## src/rtl/baby_ram_arbiter.sv

```systemverilog
// baby_ram_arbiter: arbitrates a core and a host requester onto one single-port RAM.
// Build option: define ARB_ROUND_ROBIN_EN for round-robin arbitration. Without it,
// fixed priority applies and host wins over core.
// Ports:
//   clock, reset_i             rising-edge clock, synchronous active-high reset
//   core_req_i/core_we_i/...   core requester: level req held until the one-cycle ack;
//                              we/addr/wdata are sampled at grant; rdata is held until
//                              the next read of that requester completes
//   host_req_i/host_we_i/...   host requester, same meaning as the core ports
//   ram_addr_o, ram_data_o     RAM address and write data, latched at grant
//   ram_data_i                 RAM read data, captured on the last read ACCESS cycle
//   ram_rw_en_o                single-cycle write strobe (0 = read)
module baby_ram_arbiter #(
    parameter int ADDR_W  = 5,
    parameter int DATA_W  = 32,
    parameter int RAM_LAT = 1
) (
    input  logic              clock,
    input  logic              reset_i,
    input  logic              core_req_i,
    input  logic              core_we_i,
    input  logic [ADDR_W-1:0] core_addr_i,
    input  logic [DATA_W-1:0] core_wdata_i,
    output logic              core_ack_o,
    output logic [DATA_W-1:0] core_rdata_o,
    input  logic              host_req_i,
    input  logic              host_we_i,
    input  logic [ADDR_W-1:0] host_addr_i,
    input  logic [DATA_W-1:0] host_wdata_i,
    output logic              host_ack_o,
    output logic [DATA_W-1:0] host_rdata_o,
    output logic [ADDR_W-1:0] ram_addr_o,
    output logic [DATA_W-1:0] ram_data_o,
    input  logic [DATA_W-1:0] ram_data_i,
    output logic              ram_rw_en_o
);
    typedef enum logic [1:0] {IDLE, ACCESS, DONE} state_t;
    localparam logic [1:0] LAST_CNT = 2'(RAM_LAT - 1);
    state_t            r_state, w_next;
    logic [1:0]        r_cnt;
    logic              r_we, r_win_host;
    logic [ADDR_W-1:0] r_addr;
    logic [DATA_W-1:0] r_wdata, r_core_rdata, r_host_rdata;
    logic              w_any, w_grant, w_grant_host, w_read_last;

    assign w_any       = core_req_i | host_req_i;
    assign w_grant     = (r_state == IDLE) & w_any;
    // A read ends when the latency counter reaches its last cycle.
    assign w_read_last = (r_state == ACCESS) & ~r_we & (r_cnt == LAST_CNT);

`ifdef ARB_ROUND_ROBIN_EN
    logic r_last_host;
    // On a tie, the requester that did not win last time gets the RAM.
    assign w_grant_host = host_req_i & (~core_req_i | ~r_last_host);
    always_ff @(posedge clock) begin
        if (reset_i)
            r_last_host <= 1'b1;
        else if (w_grant)
            r_last_host <= w_grant_host;
    end
`else
    assign w_grant_host = host_req_i;
`endif

    always_comb begin
        w_next = r_state;
        case (r_state)
            IDLE:    w_next = w_any ? ACCESS : IDLE;
            ACCESS:  w_next = (r_we | w_read_last) ? DONE : ACCESS;
            DONE:    w_next = IDLE;
            default: w_next = IDLE;
        endcase
    end

    always_ff @(posedge clock) begin
        if (reset_i) begin
            r_state      <= IDLE;
            r_cnt        <= 2'd0;
            r_we         <= 1'b0;
            r_win_host   <= 1'b0;
            r_addr       <= '0;
            r_wdata      <= '0;
            r_core_rdata <= '0;
            r_host_rdata <= '0;
        end else begin
            r_state <= w_next;
            if (w_grant) begin
                r_win_host <= w_grant_host;
                r_we       <= w_grant_host ? host_we_i    : core_we_i;
                r_addr     <= w_grant_host ? host_addr_i  : core_addr_i;
                r_wdata    <= w_grant_host ? host_wdata_i : core_wdata_i;
            end
            if (r_state == ACCESS && !r_we)
                r_cnt <= w_read_last ? 2'd0 : r_cnt + 2'd1;
            if (w_read_last && r_win_host)
                r_host_rdata <= ram_data_i;
            if (w_read_last && !r_win_host)
                r_core_rdata <= ram_data_i;
        end
    end

    assign ram_rw_en_o  = (r_state == ACCESS) & r_we;
    assign core_ack_o   = (r_state == DONE) & ~r_win_host;
    assign host_ack_o   = (r_state == DONE) & r_win_host;
    assign ram_addr_o   = r_addr;
    assign ram_data_o   = r_wdata;
    assign core_rdata_o = r_core_rdata;
    assign host_rdata_o = r_host_rdata;
endmodule

```

## config.mk

```make
export PLATFORM = ihp-sg13g2
export DESIGN_NAME = baby_ram_arbiter
export DESIGN_NICKNAME = d
export VERILOG_FILES = /design/src/rtl/baby_ram_arbiter.sv
export SDC_FILE = /design/constraint.sdc
export NUM_CORES = 1
export LEC_CHECK = 0
export BUFFER_PORTS_ARGS = -buffer_cell sg13g2_buf_2
export CAP_MARGIN = 20
export CORE_ASPECT_RATIO = 1.4
export CORE_UTILIZATION = 51
export DETAILED_ROUTE_END_ITERATION = 8
export PLACE_DENSITY = 0.79
export SLEW_MARGIN = 40
export SYNTH_ARGS = -nofsm -noshare
export SYNTH_HDL_FRONTEND = slang
export SYNTH_SLANG_ARGS = --single-unit
```

## constraint.sdc

```tcl
create_clock -name clock -period 1.35 [get_ports clock]
set_input_delay 0.2025 -clock clock [delete_from_list [all_inputs] [get_ports clock]]
set_output_delay 0.2025 -clock clock [all_outputs]
set_load 0.03 [all_outputs]
```

-- Yosys cells after proc, flatten, opt, wreduce, memory -nomap -nowiden
Cells that the tools add are included.
- bits of input ports: 112
- output and inout port bits: 104
- word-level logic and storage cells: 35
- bits in registers: 107
- bitwise operators: 10
- equality and inequality tests: 2
- mux-type cells: 7
- reduce and logical (&&, ||, !) cells: 7
- add/subtract/negate cells: 1
- operators by type and width (cell ; count):
    32-bit two-way mux ; 1
    1-bit AND ; 6
    5-bit two-way mux ; 1
    2-bit zero test ; 2
    2-bit two-way mux ; 2
    2-bit case mux with 2 select lines ; 1
    1-bit logical AND ; 3
    2-bit by 1-bit adder with 2-bit output, second input constant ; 1
    2-bit by 1-bit equality test with 1-bit output, second input constant ; 1
    2-bit equality test, second input constant ; 1
    1-bit zero test ; 2
    1-bit two-way mux ; 2
    1-bit NOT ; 2
    1-bit OR ; 2

-- Logic depth before layout (Yosys ltp)
Gate-level depths: netlist of the first run.
- word-level depth: 6
- gate-level depth with buffers: 7
- gate-level depth less buffers: 3

-- Least setup slack after synthesis of the first run
Ideal clock, no wire load.
- kind: register -> register
- start: register r_state[1]
- end: register r_core_rdata[10] (netlist: core_rdata_o[10])
- slack: 254 ps
- period minus slack after synthesis: 1096 ps
- required time: 1228 ps
- cell stages (with the launch flop): 5
- setup time: 122 ps
- path buffers: 1
- arrival time: 975 ps
- path through: dfrbpq_1 > nand2b_2 > nor4_2 > buf_8 > mux2_1
- word-level cells in the longest chain between the ends: 4
- RTL lines (element ; RTL line ; source):
    from (decl) ; 39 ; state_t r_state, w_next;
    from (signal assigned) ; 86 ; r_state <= w_next;
    2-bit by 1-bit equality test with 1-bit output ; 49 ; assign w_read_last = (r_state == ACCESS) & ~r_we & (r_cnt == LAST_CNT);
    1-bit AND (2 in series) ; 49 ;
    1-bit logical AND ; 97 ; if (w_read_last && !r_win_host)
    to (signal assigned) ; 98 ; r_core_rdata <= ram_data_i;
    to (decl) ; 43 ; logic [DATA_W-1:0] r_wdata, r_core_rdata, r_host_rdata;
Every way passes these cells.
A chain may end at the register's enable or synchronous reset.

-- Worst setup path after layout of the first run
- start: register r_state[0]
- end: register r_host_rdata[29] (netlist: host_rdata_o[29])
- word-level cells in the longest chain between the ends: 4
- RTL lines (element ; RTL line ; source):
    2-bit by 1-bit equality test with 1-bit output ; 49 ;
    1-bit AND (2 in series) ; 49 ;
    1-bit logical AND ; 95 ; if (w_read_last && r_win_host)
    to (signal assigned) ; 96 ; r_host_rdata <= ram_data_i;
    to (decl) ; 43 ;
Every way passes these cells.

==> flow_metrics.py, run 1 <==
metrics = {
    "placed_design": {
        "place_worst_setup_slack_ns": 0.156,
        "place_area_sq_um": 12700,
        "dp_hpwl_microns": 18300,
        "portBuffers": 215,
        "dp.cells": 851,
        "place_congestion": 0.595,
    },
    "cells_and_area": {
        "design_area_sq_um": 13500,
        "area_growth_pct": 38.0,
        "fin_nets": 982,
        "drive_gt1_frac": 0.285,
        "nFillCells": 845,
        "postLayoutCoreUtil": 0.730,
        "antenna_cells": 0,
        "final_cell_mix": "buf_2, dfrbpq_1, tiehi",
        "stdcell_count": 873,
        "final_common_cell": "buf_2",
    },
    "routing": {
        "firstDrtPassIters": 6,
        "postRouteAntennaNets": 0,
        "vias_per_cell": 5.14,
        "drtIter0Drc": 190,
        "drc": 0,
        "route.vias.total": 4484,
        "wl_per_cell_microns": 24.9,
        "wirelength_microns": 21800,
    },
    "power_and_ir_drop": {
        "pwr-share-seq": 0.550,
        "p_total_mw": 8.50,
        "ir_worst_vdd_uv": 11500,
        "leakagePower_nw": 405,
        "pwr-share-comb": 0.137,
        "p_sw_mw": 1.61,
        "p_clk_frac": 0.313,
        "power_density_nw_per_um2": 632,
        "swShare": 0.189,
        "intPower_mw": 6.90,
    },
    "grt": {
        "grt_use_total": 0.0971,
        "grt_pass1_vias": 4942,
        "overflow": 0,
        "grt_first_pass_wirelength_microns": 33300,
        "grt_max_degree": 17,
        "antenna_found_initial": 0,
    },
    "worst_setup_path": {
        "cp_top_family": "buffers and inverters",
        "path_class": "flop to flop",
        "max_stage_delay_ns": 0.24,
        "cp_slowest_cell": "dfrbpq_1",
        "path_cells": "nor2b_1 -> nand4_1 -> buf_4 -> buf_1 -> mux2_1",
        "cp_max_fo": 8,
        "startpoint_type": "flop",
        "required_ns": 1.52,
        "cp_num_buf_inv": 2,
        "endpoint_kind": "flop",
        "cp.arrival_ns": 1.32,
    },
    "run_status": {
        "violations": "fanout limit",
        "status": "finished with violations",
    },
    "floorplan": {
        "core_sq_um": 18400,
        "die_w_microns": 152,
        "initial_utilization": 0.529,
        "rows": 42,
        "ios": 216,
        "die_h_microns": 199,
        "dieArea_sq_um": 30200,
        "tap_cells": 0,
    },
    "logic_synthesis": {
        "netlist_area_sq_um": 9750,
        "ys_seq_elements": 107,
        "synth_cell_types": 20,
        "yosysWarnings": 1,
        "netlist_instances": 501,
        "ys_seq_area_frac": 0.538,
        "avgSynthCellArea_sq_um": 19.5,
    },
    "clock_tree": {
        "clkTransAtPathRegs_ns": 0.03,
        "cts_hold_buf": 0,
        "postCtsSetupBuffers": 0,
        "cts_resized": 0,
        "cts-htree-levels": 4,
        "cts_buffer_depth": 2,
        "tritoncts": "built",
        "cts.sinks": 107,
        "cts-buffers-inserted": 17,
        "clk_latency_ns": 0.29,
        "cts-root-buf": "buf_8",
    },
    "sta": {
        "rsz0062_at_grt": "no",
        "hold_ws_ns": 0.136,
        "hold_violations": 0,
        "final.setup.worst_slack_ns": 0.200,
        "period_minus_slack_ns": 1.15,
        "fin_crit_sh": 0.852,
        "slew-limit-headroom": 0.908,
        "final-max-slew-violation-count": 0,
        "clock-skew-final_ns": 0.00276,
        "setup_violations": 0,
        "tns_ns": 0,
        "drv_fanout": 1,
        "max_freq_ghz": 0.870,
        "tightest_slew_ns": 0.231,
    },
    "min_path": {
        "min_path_type": "input pin to flop",
    },
    "flow_run": {
        "drv_cap": 0,
    },
}
-- final timing paths --
kind / startpoint / to / slack, ns / cells past startpoint
max reg2reg: r_state[0]$_SDFF_PP0_ / host_rdata_o[29]$_SDFFE_PP0P_ / 0.20 / 5
max: r_state[0]$_SDFF_PP0_ / host_rdata_o[29]$_SDFFE_PP0P_ / 0.20 / 5
min: host_req_i / r_win_host$_SDFFE_PP0P_ / 0.14 / 3
min reg2reg: ram_data_o[19]$_SDFFE_PP0P_ / ram_data_o[19]$_SDFFE_PP0P_ / 0.29 / 2
-- registers in the layout, summed over array words and instances, names as in the netlist --
signal and count:
r_cnt 2, r_we 1, r_win_host 1, core_rdata_o 32, host_rdata_o 32, r_state 2, ram_data_o 32, ram_addr_o 5
-- worst reg2reg max path, stage by stage, from the launching register on --
cell      delay [ns]
dfrbpq_1        0.24
nor2b_1         0.16
nand4_1         0.14
buf_4           0.13
buf_1           0.19
mux2_1          0.18
-- area by class of cell --
cell class | count | area, sq um | share of cell area
Sequential cell | 107 | 5240 | 0.390
Clock inverter | 5 | 27.2 | 0.00202
Multi-Input combinational cell | 341 | 4040 | 0.300
Inverter | 4 | 21.8 | 0.00162
Tie cell | 107 | 777 | 0.0577
Clock buffer | 17 | 749 | 0.0557
Timing Repair Buffer | 292 | 2600 | 0.193
-- cells in the mapped netlist (all sizes together) --
master / count / area, sq um
a21o: 1 / 12.7
a21oi: 41 / 372
buf: 48 / 435
dfrbpq: 107 / 5240
inv: 4 / 21.8
mux2: 103 / 1870
nand2: 2 / 14.5
nand2b: 1 / 14.5
nand3: 2 / 18.1
nand4: 1 / 10.9
nor2: 7 / 50.8
nor2b: 97 / 880
nor3: 79 / 717
nor4: 1 / 21.8
o21ai: 1 / 9.07
or2: 4 / 36.3
or4: 1 / 14.5
tiehi: 1 / 7.26
-- logic make-up (layout without fill, tap and decap cells) --
group,Yosys count,after routing,share of synthesized area
buffers and inverters,52,318,0.0469
AOI/OAI and AO/OA,43,43,0.0404
and+or+nand+nor,195,195,0.182
DFF,107,107,0.538
other,1,107,0.000745
muxes,103,103,0.192
-- power groups by stage --
| stage | Clock [mW] | Sequential [mW] | Combinational, mW |
|---|---|---|---|
| final | 2.66 | 4.67 | 1.17 |
| after global routing | 2.82 | 4.69 | 1.26 |
| after CTS | 2.71 | 4.67 | 1.17 |
| after detailed placement | 0 | 4.71 | 1.16 |
| after global placement | 0 | 4.70 | 1.14 |
| after floorplan | 0 | 4.88 | 0.560 |
-- routing by layer --
| layer | wire [microns] | part of all wire | track usage |
|---|---|---|---|
| Metal5 | 0 | 0 | 0 |
| Metal4 | 450 | 0.021 | 0 |
| Metal3 | 9190 | 0.42 | 0.145 |
| Metal2 | 12100 | 0.56 | 0.258 |
Note: power is estimated with default switching activity, not from simulation.
==> inputs of run 2 (changes only) <==
--- a/config.mk
+++ b/config.mk
@@ -10,7 +10,7 @@
 export CORE_ASPECT_RATIO = 1.4
 export CORE_UTILIZATION = 51
 export DETAILED_ROUTE_END_ITERATION = 8
-export PLACE_DENSITY = 0.79
+export PLACE_DENSITY_LB_ADDON = 0.08
 export SLEW_MARGIN = 40
 export SYNTH_ARGS = -nofsm -noshare
 export SYNTH_HDL_FRONTEND = slang
==> run 2 against run 1 <==
  * The run still ends with fanout limit unresolved
  * Core utilization shrank 0.30 points
  * Count of clock-buffer cells in the layout is the same
  * Final cell count fell by 0.34%
  * Via count shrank 0.80%
  * Final area is 0.42% lower
  * Sequential cell count is the same
  * Clock skew grew 0.0079 ns
  * First-iteration DRC count up 16%
  * Sequential power is essentially flat
  * Wire length increased by 1.3%
  * Largest cell class unchanged
  * Highest routed layer is now Metal5
==> flow_metrics.py, run 2 (synthesized netlist as in run 1, its figures left out) <==
metrics = {
    "power_and_ir_drop": {
        "pwr-share-seq": 0.549,
        "p_clk_frac": 0.314,
        "ir_worst_vdd_uv": 12200,
        "intPower_mw": 6.89,
        "pwr-share-comb": 0.137,
        "power_density_nw_per_um2": 635,
        "swShare": 0.190,
        "p_sw_mw": 1.62,
        "leakagePower_nw": 401,
    },
    "routing": {
        "drtIter0Drc": 220,
        "wirelength_microns": 22000,
        "route.metal3.wl_microns": 9280,
        "metal2_length_microns": 12200,
        "vias_per_cell": 5.11,
        "firstDrtPassIters": 4,
        "drc": 0,
        "route.vias.total": 4448,
        "postRouteAntennaNets": 0,
        "wl_metal4_microns": 575,
        "wl_per_cell_microns": 25.3,
    },
    "floorplan": {
        "ios": 216,
        "rows": 42,
        "dieArea_sq_um": 30200,
        "tap_cells": 0,
        "die_h_microns": 199,
        "initial_utilization": 0.529,
        "die_w_microns": 152,
        "core_sq_um": 18400,
    },
    "grt": {
        "grt_max_degree": 17,
        "grt_pass1_vias": 4822,
        "grt-busiest-layer": "Metal2",
        "use_metal3": 0.146,
        "grt_first_pass_wirelength_microns": 33600,
        "grtUsagemetal2": 0.263,
        "grt_use_total": 0.0988,
        "overflow": 0,
        "antenna_found_initial": 0,
        "grtUsagemetal4": 0.00107,
    },
    "cells_and_area": {
        "area_growth_pct": 37.5,
        "fin_nets": 979,
        "design_area_sq_um": 13400,
        "drive_gt1_frac": 0.283,
        "final_common_cell": "buf_2",
        "nFillCells": 870,
        "final_cell_mix": "buf_2, dfrbpq_1, tiehi",
        "antenna_cells": 0,
    },
    "clock_tree": {
        "cts.sinks": 107,
        "tritoncts": "built",
        "clkTransAtPathRegs_ns": 0.03,
        "cts_hold_buf": 0,
        "clk_latency_ns": 0.30,
        "postCtsSetupBuffers": 0,
        "cts-root-buf": "buf_8",
        "cts_resized": 0,
        "cts-htree-levels": 4,
        "cts_buffer_depth": 2,
        "cts-buffers-inserted": 17,
    },
    "placed_design": {
        "place_worst_setup_slack_ns": 0.189,
        "portBuffers": 215,
        "place_congestion": 0.628,
        "dp_hpwl_microns": 18700,
        "place_area_sq_um": 12600,
    },
    "flow_run": {
        "drv_cap": 0,
    },
    "sta": {
        "rsz0062_at_grt": "no",
        "hold_violations": 0,
        "fin_crit_sh": 0.873,
        "final-max-slew-violation-count": 0,
        "tns_ns": 0,
        "setup_violations": 0,
        "slew-limit-headroom": 0.896,
        "max_freq_ghz": 0.848,
        "clock-skew-final_ns": 0.0106,
        "period_minus_slack_ns": 1.18,
        "hold_ws_ns": 0.136,
        "drv_fanout": 1,
        "final.setup.worst_slack_ns": 0.171,
        "tightest_slew_ns": 0.261,
    },
    "worst_setup_path": {
        "required_ns": 1.52,
        "cp_max_fo": 8,
        "rrSetupSlack_ns": 0.17,
        "startpoint_type": "flop",
        "cp.arrival_ns": 1.35,
        "endpoint_kind": "flop",
        "path_class": "flop to flop",
    },
    "run_status": {
        "status": "finished with violations",
        "violations": "fanout limit",
    },
    "min_path": {
        "min_path_type": "input pin to flop",
    },
}
[run 2: cell types whose count changed in the layout (fill, tap and decap cells not counted), sizes merged]
| cell | change |
|---|---|
| buf | -3 |
[run 2: metal layers]
metal,up-vias,share of wire
Metal5,-,0.00086
Metal3,62,0.42
Metal1,2441,-
Metal4,3,0.026
Metal2,1942,0.55
[run 2: layout make-up]
type | instances | area (sq um) | share of cell area
clock buffer | 17 | 749 | 0.0559
clock inverter | 5 | 27.2 | 0.00203
inverter | 4 | 21.8 | 0.00163
multi-input combinational | 341 | 4040 | 0.302
sequential | 107 | 5240 | 0.391
tie | 107 | 777 | 0.0580
timing repair buffer | 289 | 2540 | 0.190
[run 2: critical path, stage by stage (launching register included)]
cell	delay, ns
dfrbpq_1	0.21
nand2b_2	0.17
nor4_2	0.14
buf_4	0.15
buf_2	0.17
mux2_1	0.20
[run 2: path summary, 6_finish.rpt]
check,end,cells past startpoint,startpoint
setup / recovery,core_rdata_o[22]$_SDFFE_PP0P_,5,r_state[1]$_SDFF_PP0_
hold reg to reg,ram_data_o[31]$_SDFFE_PP0P_,2,ram_data_o[31]$_SDFFE_PP0P_
setup reg to reg,core_rdata_o[22]$_SDFFE_PP0P_,5,r_state[1]$_SDFF_PP0_
hold / removal,r_win_host$_SDFFE_PP0P_,3,host_req_i
[run 2: through the flow]
stage / util / power [mW] / instances
floorplan: - / 5.44 / 607
detailed placement: 0.684 / 5.87 / 848
CTS: 0.726 / 8.56 / 870
global placement: 0.684 / 5.84 / 848
finish: 0.726 / 8.51 / 870
global route: 0.726 / 8.78 / 870
[run 2: power by group through the flow]
| stage | clock network (mW) | logic, mW | registers [mW] |
|---|---|---|---|
| floorplan | 0 | 0.560 | 4.88 |
| global placement | 0 | 1.14 | 4.70 |
| detailed placement | 0 | 1.16 | 4.71 |
| CTS | 2.72 | 1.17 | 4.67 |
| global route | 2.84 | 1.26 | 4.69 |
| finish | 2.67 | 1.17 | 4.67 |
==> inputs of run 3 (changes only) <==
--- a/config.mk
+++ b/config.mk
@@ -5,10 +5,11 @@
 export SDC_FILE = /design/constraint.sdc
 export NUM_CORES = 1
 export LEC_CHECK = 0
+export ABC_AREA = 1
 export BUFFER_PORTS_ARGS = -buffer_cell sg13g2_buf_2
 export CAP_MARGIN = 20
 export CORE_ASPECT_RATIO = 1.4
-export CORE_UTILIZATION = 51
+export CORE_UTILIZATION = 57
 export DETAILED_ROUTE_END_ITERATION = 8
 export PLACE_DENSITY_LB_ADDON = 0.08
 export SLEW_MARGIN = 40
==> constraint.sdc (replaced) <==
create_clock -name clock -period 1.4 [get_ports clock]
set_input_delay 0.21 -clock clock [delete_from_list [all_inputs] [get_ports clock]]
set_output_delay 0.21 -clock clock [all_outputs]
set_load 0.03 [all_outputs]
==> run 3 against run 2 <==
  * The flow still finishes with violations (fanout limit)
  * Synthesized cell count rose by 42%
  * Hold slack got worse by 0.074 ns
  * Sequential power fell by 2%
  * Setup slack got worse by 0.011 ns
  * Global-route usage rose by 0.59 points
  * Core utilization rose by 5.0 points
  * First-iteration DRC count rose by 52%
  * Sequential share of layout area fell by 2.7 points
  * Combinational power rose by 21%
  * Largest power group unchanged
==> flow_metrics.py, run 3 <==
metrics = {
    "run_status": {
        "status": "finished with violations",
        "violations": "fanout limit",
    },
    "logic_synthesis": {
        "ys.flop_type": "dfrbpq_1",
        "netlist_area_sq_um": 10900,
        "ys_seq_elements": 107,
        "ys_seq_area_frac": 0.481,
        "yosysWarnings": 1,
        "synth.most_common_cell": "inv_1",
        "synth_area_leaders": "dfrbpq_1, nand2b_2, nand2_1",
        "synth_top_area_share": 0.481,
        "netlist_instances": 711,
        "synth_area_leader_cell": "dfrbpq_1",
        "synth_cell_types": 22,
        "synth_commonest_cells": "inv_1, dfrbpq_1, nand2_1",
        "avgSynthCellArea_sq_um": 15.3,
    },
    "clock_tree": {
        "cts_buffer_depth": 2,
        "clk_latency_ns": 0.30,
        "tritoncts": "built",
        "cts-buffers-inserted": 17,
        "cts_hold_buf": 0,
        "cts-htree-levels": 4,
        "cts.sinks": 107,
        "cts-root-buf": "buf_8",
        "clkTransAtPathRegs_ns": 0.03,
    },
    "cells_and_area": {
        "area_growth_pct": 31.9,
        "nFillCells": 853,
        "postLayoutCoreUtil": 0.777,
        "multi_input_area_sq_um": 4310,
        "final_cell_mix": "buf_2, inv_1, dfrbpq_1, tiehi, nand2_1",
        "fin_nets": 1194,
        "seqCellArea_sq_um": 5240,
        "final_common_cell": "buf_2",
        "antenna_cells": 0,
        "drive_gt1_frac": 0.324,
    },
    "sta": {
        "max_freq_ghz": 0.807,
        "rsz0062_at_grt": "no",
        "setup_violations": 0,
        "hold_violations": 0,
        "drv_fanout": 1,
        "fin_crit_sh": 0.885,
        "tightest_slew_ns": 0.253,
        "final-max-slew-violation-count": 0,
        "tns_ns": 0,
        "slew-limit-headroom": 0.899,
        "clock-skew-final_ns": 0.0180,
        "period_minus_slack_ns": 1.24,
    },
    "routing": {
        "wl_per_cell_microns": 21.6,
        "route.vias.total": 5487,
        "wl_metal4_microns": 975,
        "firstDrtPassIters": 5,
        "route.metal3.wl_microns": 9810,
        "postRouteAntennaNets": 0,
        "drc": 0,
        "wirelength_microns": 23400,
        "drtIter0Drc": 334,
        "vias_per_cell": 5.06,
        "metal2_length_microns": 12600,
    },
    "worst_setup_path": {
        "r2r_cells": 9,
        "crit_end": "host_rdata_o[6]$_SDFFE_PP0P_",
        "path_class": "flop to flop",
        "r2r-end": "host_rdata_o[6]$_SDFFE_PP0P_",
        "cp_max_fo": 8,
        "startpoint_type": "flop",
        "rrSetupSlack_ns": 0.16,
        "r2r-start": "r_state[0]$_SDFF_PP0_",
        "crit_start": "r_state[0]$_SDFF_PP0_",
        "cp.arrival_ns": 1.43,
        "endpoint_kind": "flop",
        "required_ns": 1.59,
    },
    "grt": {
        "grt_pass1_vias": 5639,
        "antenna_found_initial": 0,
        "overflow": 0,
        "grt_use_total": 0.105,
        "grt_first_pass_wirelength_microns": 36300,
        "grt_max_degree": 17,
    },
    "power_and_ir_drop": {
        "ir_worst_vdd_uv": 15500,
        "leakagePower_nw": 361,
        "power_density_nw_per_um2": 595,
    },
    "placed_design": {
        "place_congestion": 0.634,
        "dp_hpwl_microns": 19500,
        "portBuffers": 215,
    },
    "floorplan": {
        "rows": 42,
        "ios": 216,
        "core_sq_um": 18500,
        "die_w_microns": 152,
        "dieArea_sq_um": 30200,
        "die_h_microns": 199,
        "tap_cells": 0,
        "initial_utilization": 0.589,
    },
    "flow_run": {
        "drv_cap": 0,
    },
    "min_path": {
        "min_path_type": "input pin to flop",
        "min-delay-start": "reset_i",
    },
}
[run 3: cell count changes in the layout (fill, tap and decap cells not counted), moves of 4 or more]
cell	before	now
nor2b_2	0	42
nand2b_1	0	5
nand4_1	1	64
o21ai_1	1	79
nor3_1	79	5
nor2b_1	97	22
or2_1	4	0
nor2_1	7	2
buf_1	62	76
mux2_1	103	0
nand2_1	2	103
inv_1	9	118
nand2b_2	1	60
buf_2	223	227
[run 3: report_power, final]
part	switching (mW)	total, mW	internal (mW)
Sequential	0.0962	4.59	4.49
Clock	0.844	2.56	1.72
Combinational	0.799	1.41	0.607
[run 3: routing by layer]
layer / GRT usage / vias to the layer above / share of wire
Metal5: 0 / - / 0.00060
Metal4: 0.00427 / 2 / 0.042
Metal3: 0.154 / 170 / 0.42
Metal2: 0.278 / 2341 / 0.54
Metal1: - / 2974 / -
[run 3: cell type report]
type,instances,share of cell area
Sequential cell,107,0.364
Multi-Input combinational cell,429,0.300
Timing Repair Buffer,305,0.184
Tie cell,107,0.0540
Clock buffer,17,0.0521
Inverter,115,0.0438
Clock inverter,5,0.00189
[run 3: per-stage QoR]
stage / setup WS (ns) / power (mW) / hold WS [ns] / cell area [sq um] / cells
6_report: 0.160 / 8.56 / 0.0619 / 14400 / 1085
5_1_grt: 0.0475 / 8.85 / 0.0315 / 14400 / 1085
4_1_cts: 0.151 / 8.59 / 0.0515 / 14400 / 1084
3_5_place_dp: 0.150 / 6.01 / 0.280 / 13600 / 1062
3_3_place_gp: 0.237 / 5.97 / 0.275 / 13600 / 1062
2_1_floorplan: 0.428 / 5.58 / 0.269 / 11700 / 817
[run 3: worst max-delay path, stage by stage, from the launching register on]
cell	delay, ns
dfrbpq_1	0.22
inv_2	0.05
nor3_2	0.12
buf_8	0.11
buf_2	0.11
buf_2	0.11
buf_1	0.14
nand4_1	0.13
nand2_1	0.09
nor2b_2	0.03
[run 3: kinds of logic (layout without fill, tap and decap cells)]
group / after synthesis / count (layout) / synth area share
AO/OA/AOI/OAI: 121 / 121 / 0.101
buffers and inverters: 174 / 442 / 0.124
flip-flops: 107 / 107 / 0.481
other: 1 / 107 / 0.000665
AND/OR/NAND/NOR: 308 / 308 / 0.294
[run 3: repair_timing]
item                                    4_1_cts  5_1_grt
setup buffers                                 0        1
resized for setup                             0        0
endpoints found under the setup margin        0        1
[run 3: how the worst min path moves through the flow]
stage | depth (start not counted) | slack (ns) | endpoint
final | 2 | 0.06 | r_state[1]$_SDFF_PP0_
after global routing | 2 | 0.03 | r_state[1]$_SDFF_PP0_
after CTS | 2 | 0.05 | r_cnt[1]$_SDFFE_PP0P_
after detailed placement | 2 | 0.28 | ram_data_o[3]$_SDFFE_PP0P_
after global placement | 2 | 0.27 | ram_data_o[17]$_SDFFE_PP0P_
after floorplan | 1 | 0.27 | r_cnt[1]$_SDFFE_PP0P_
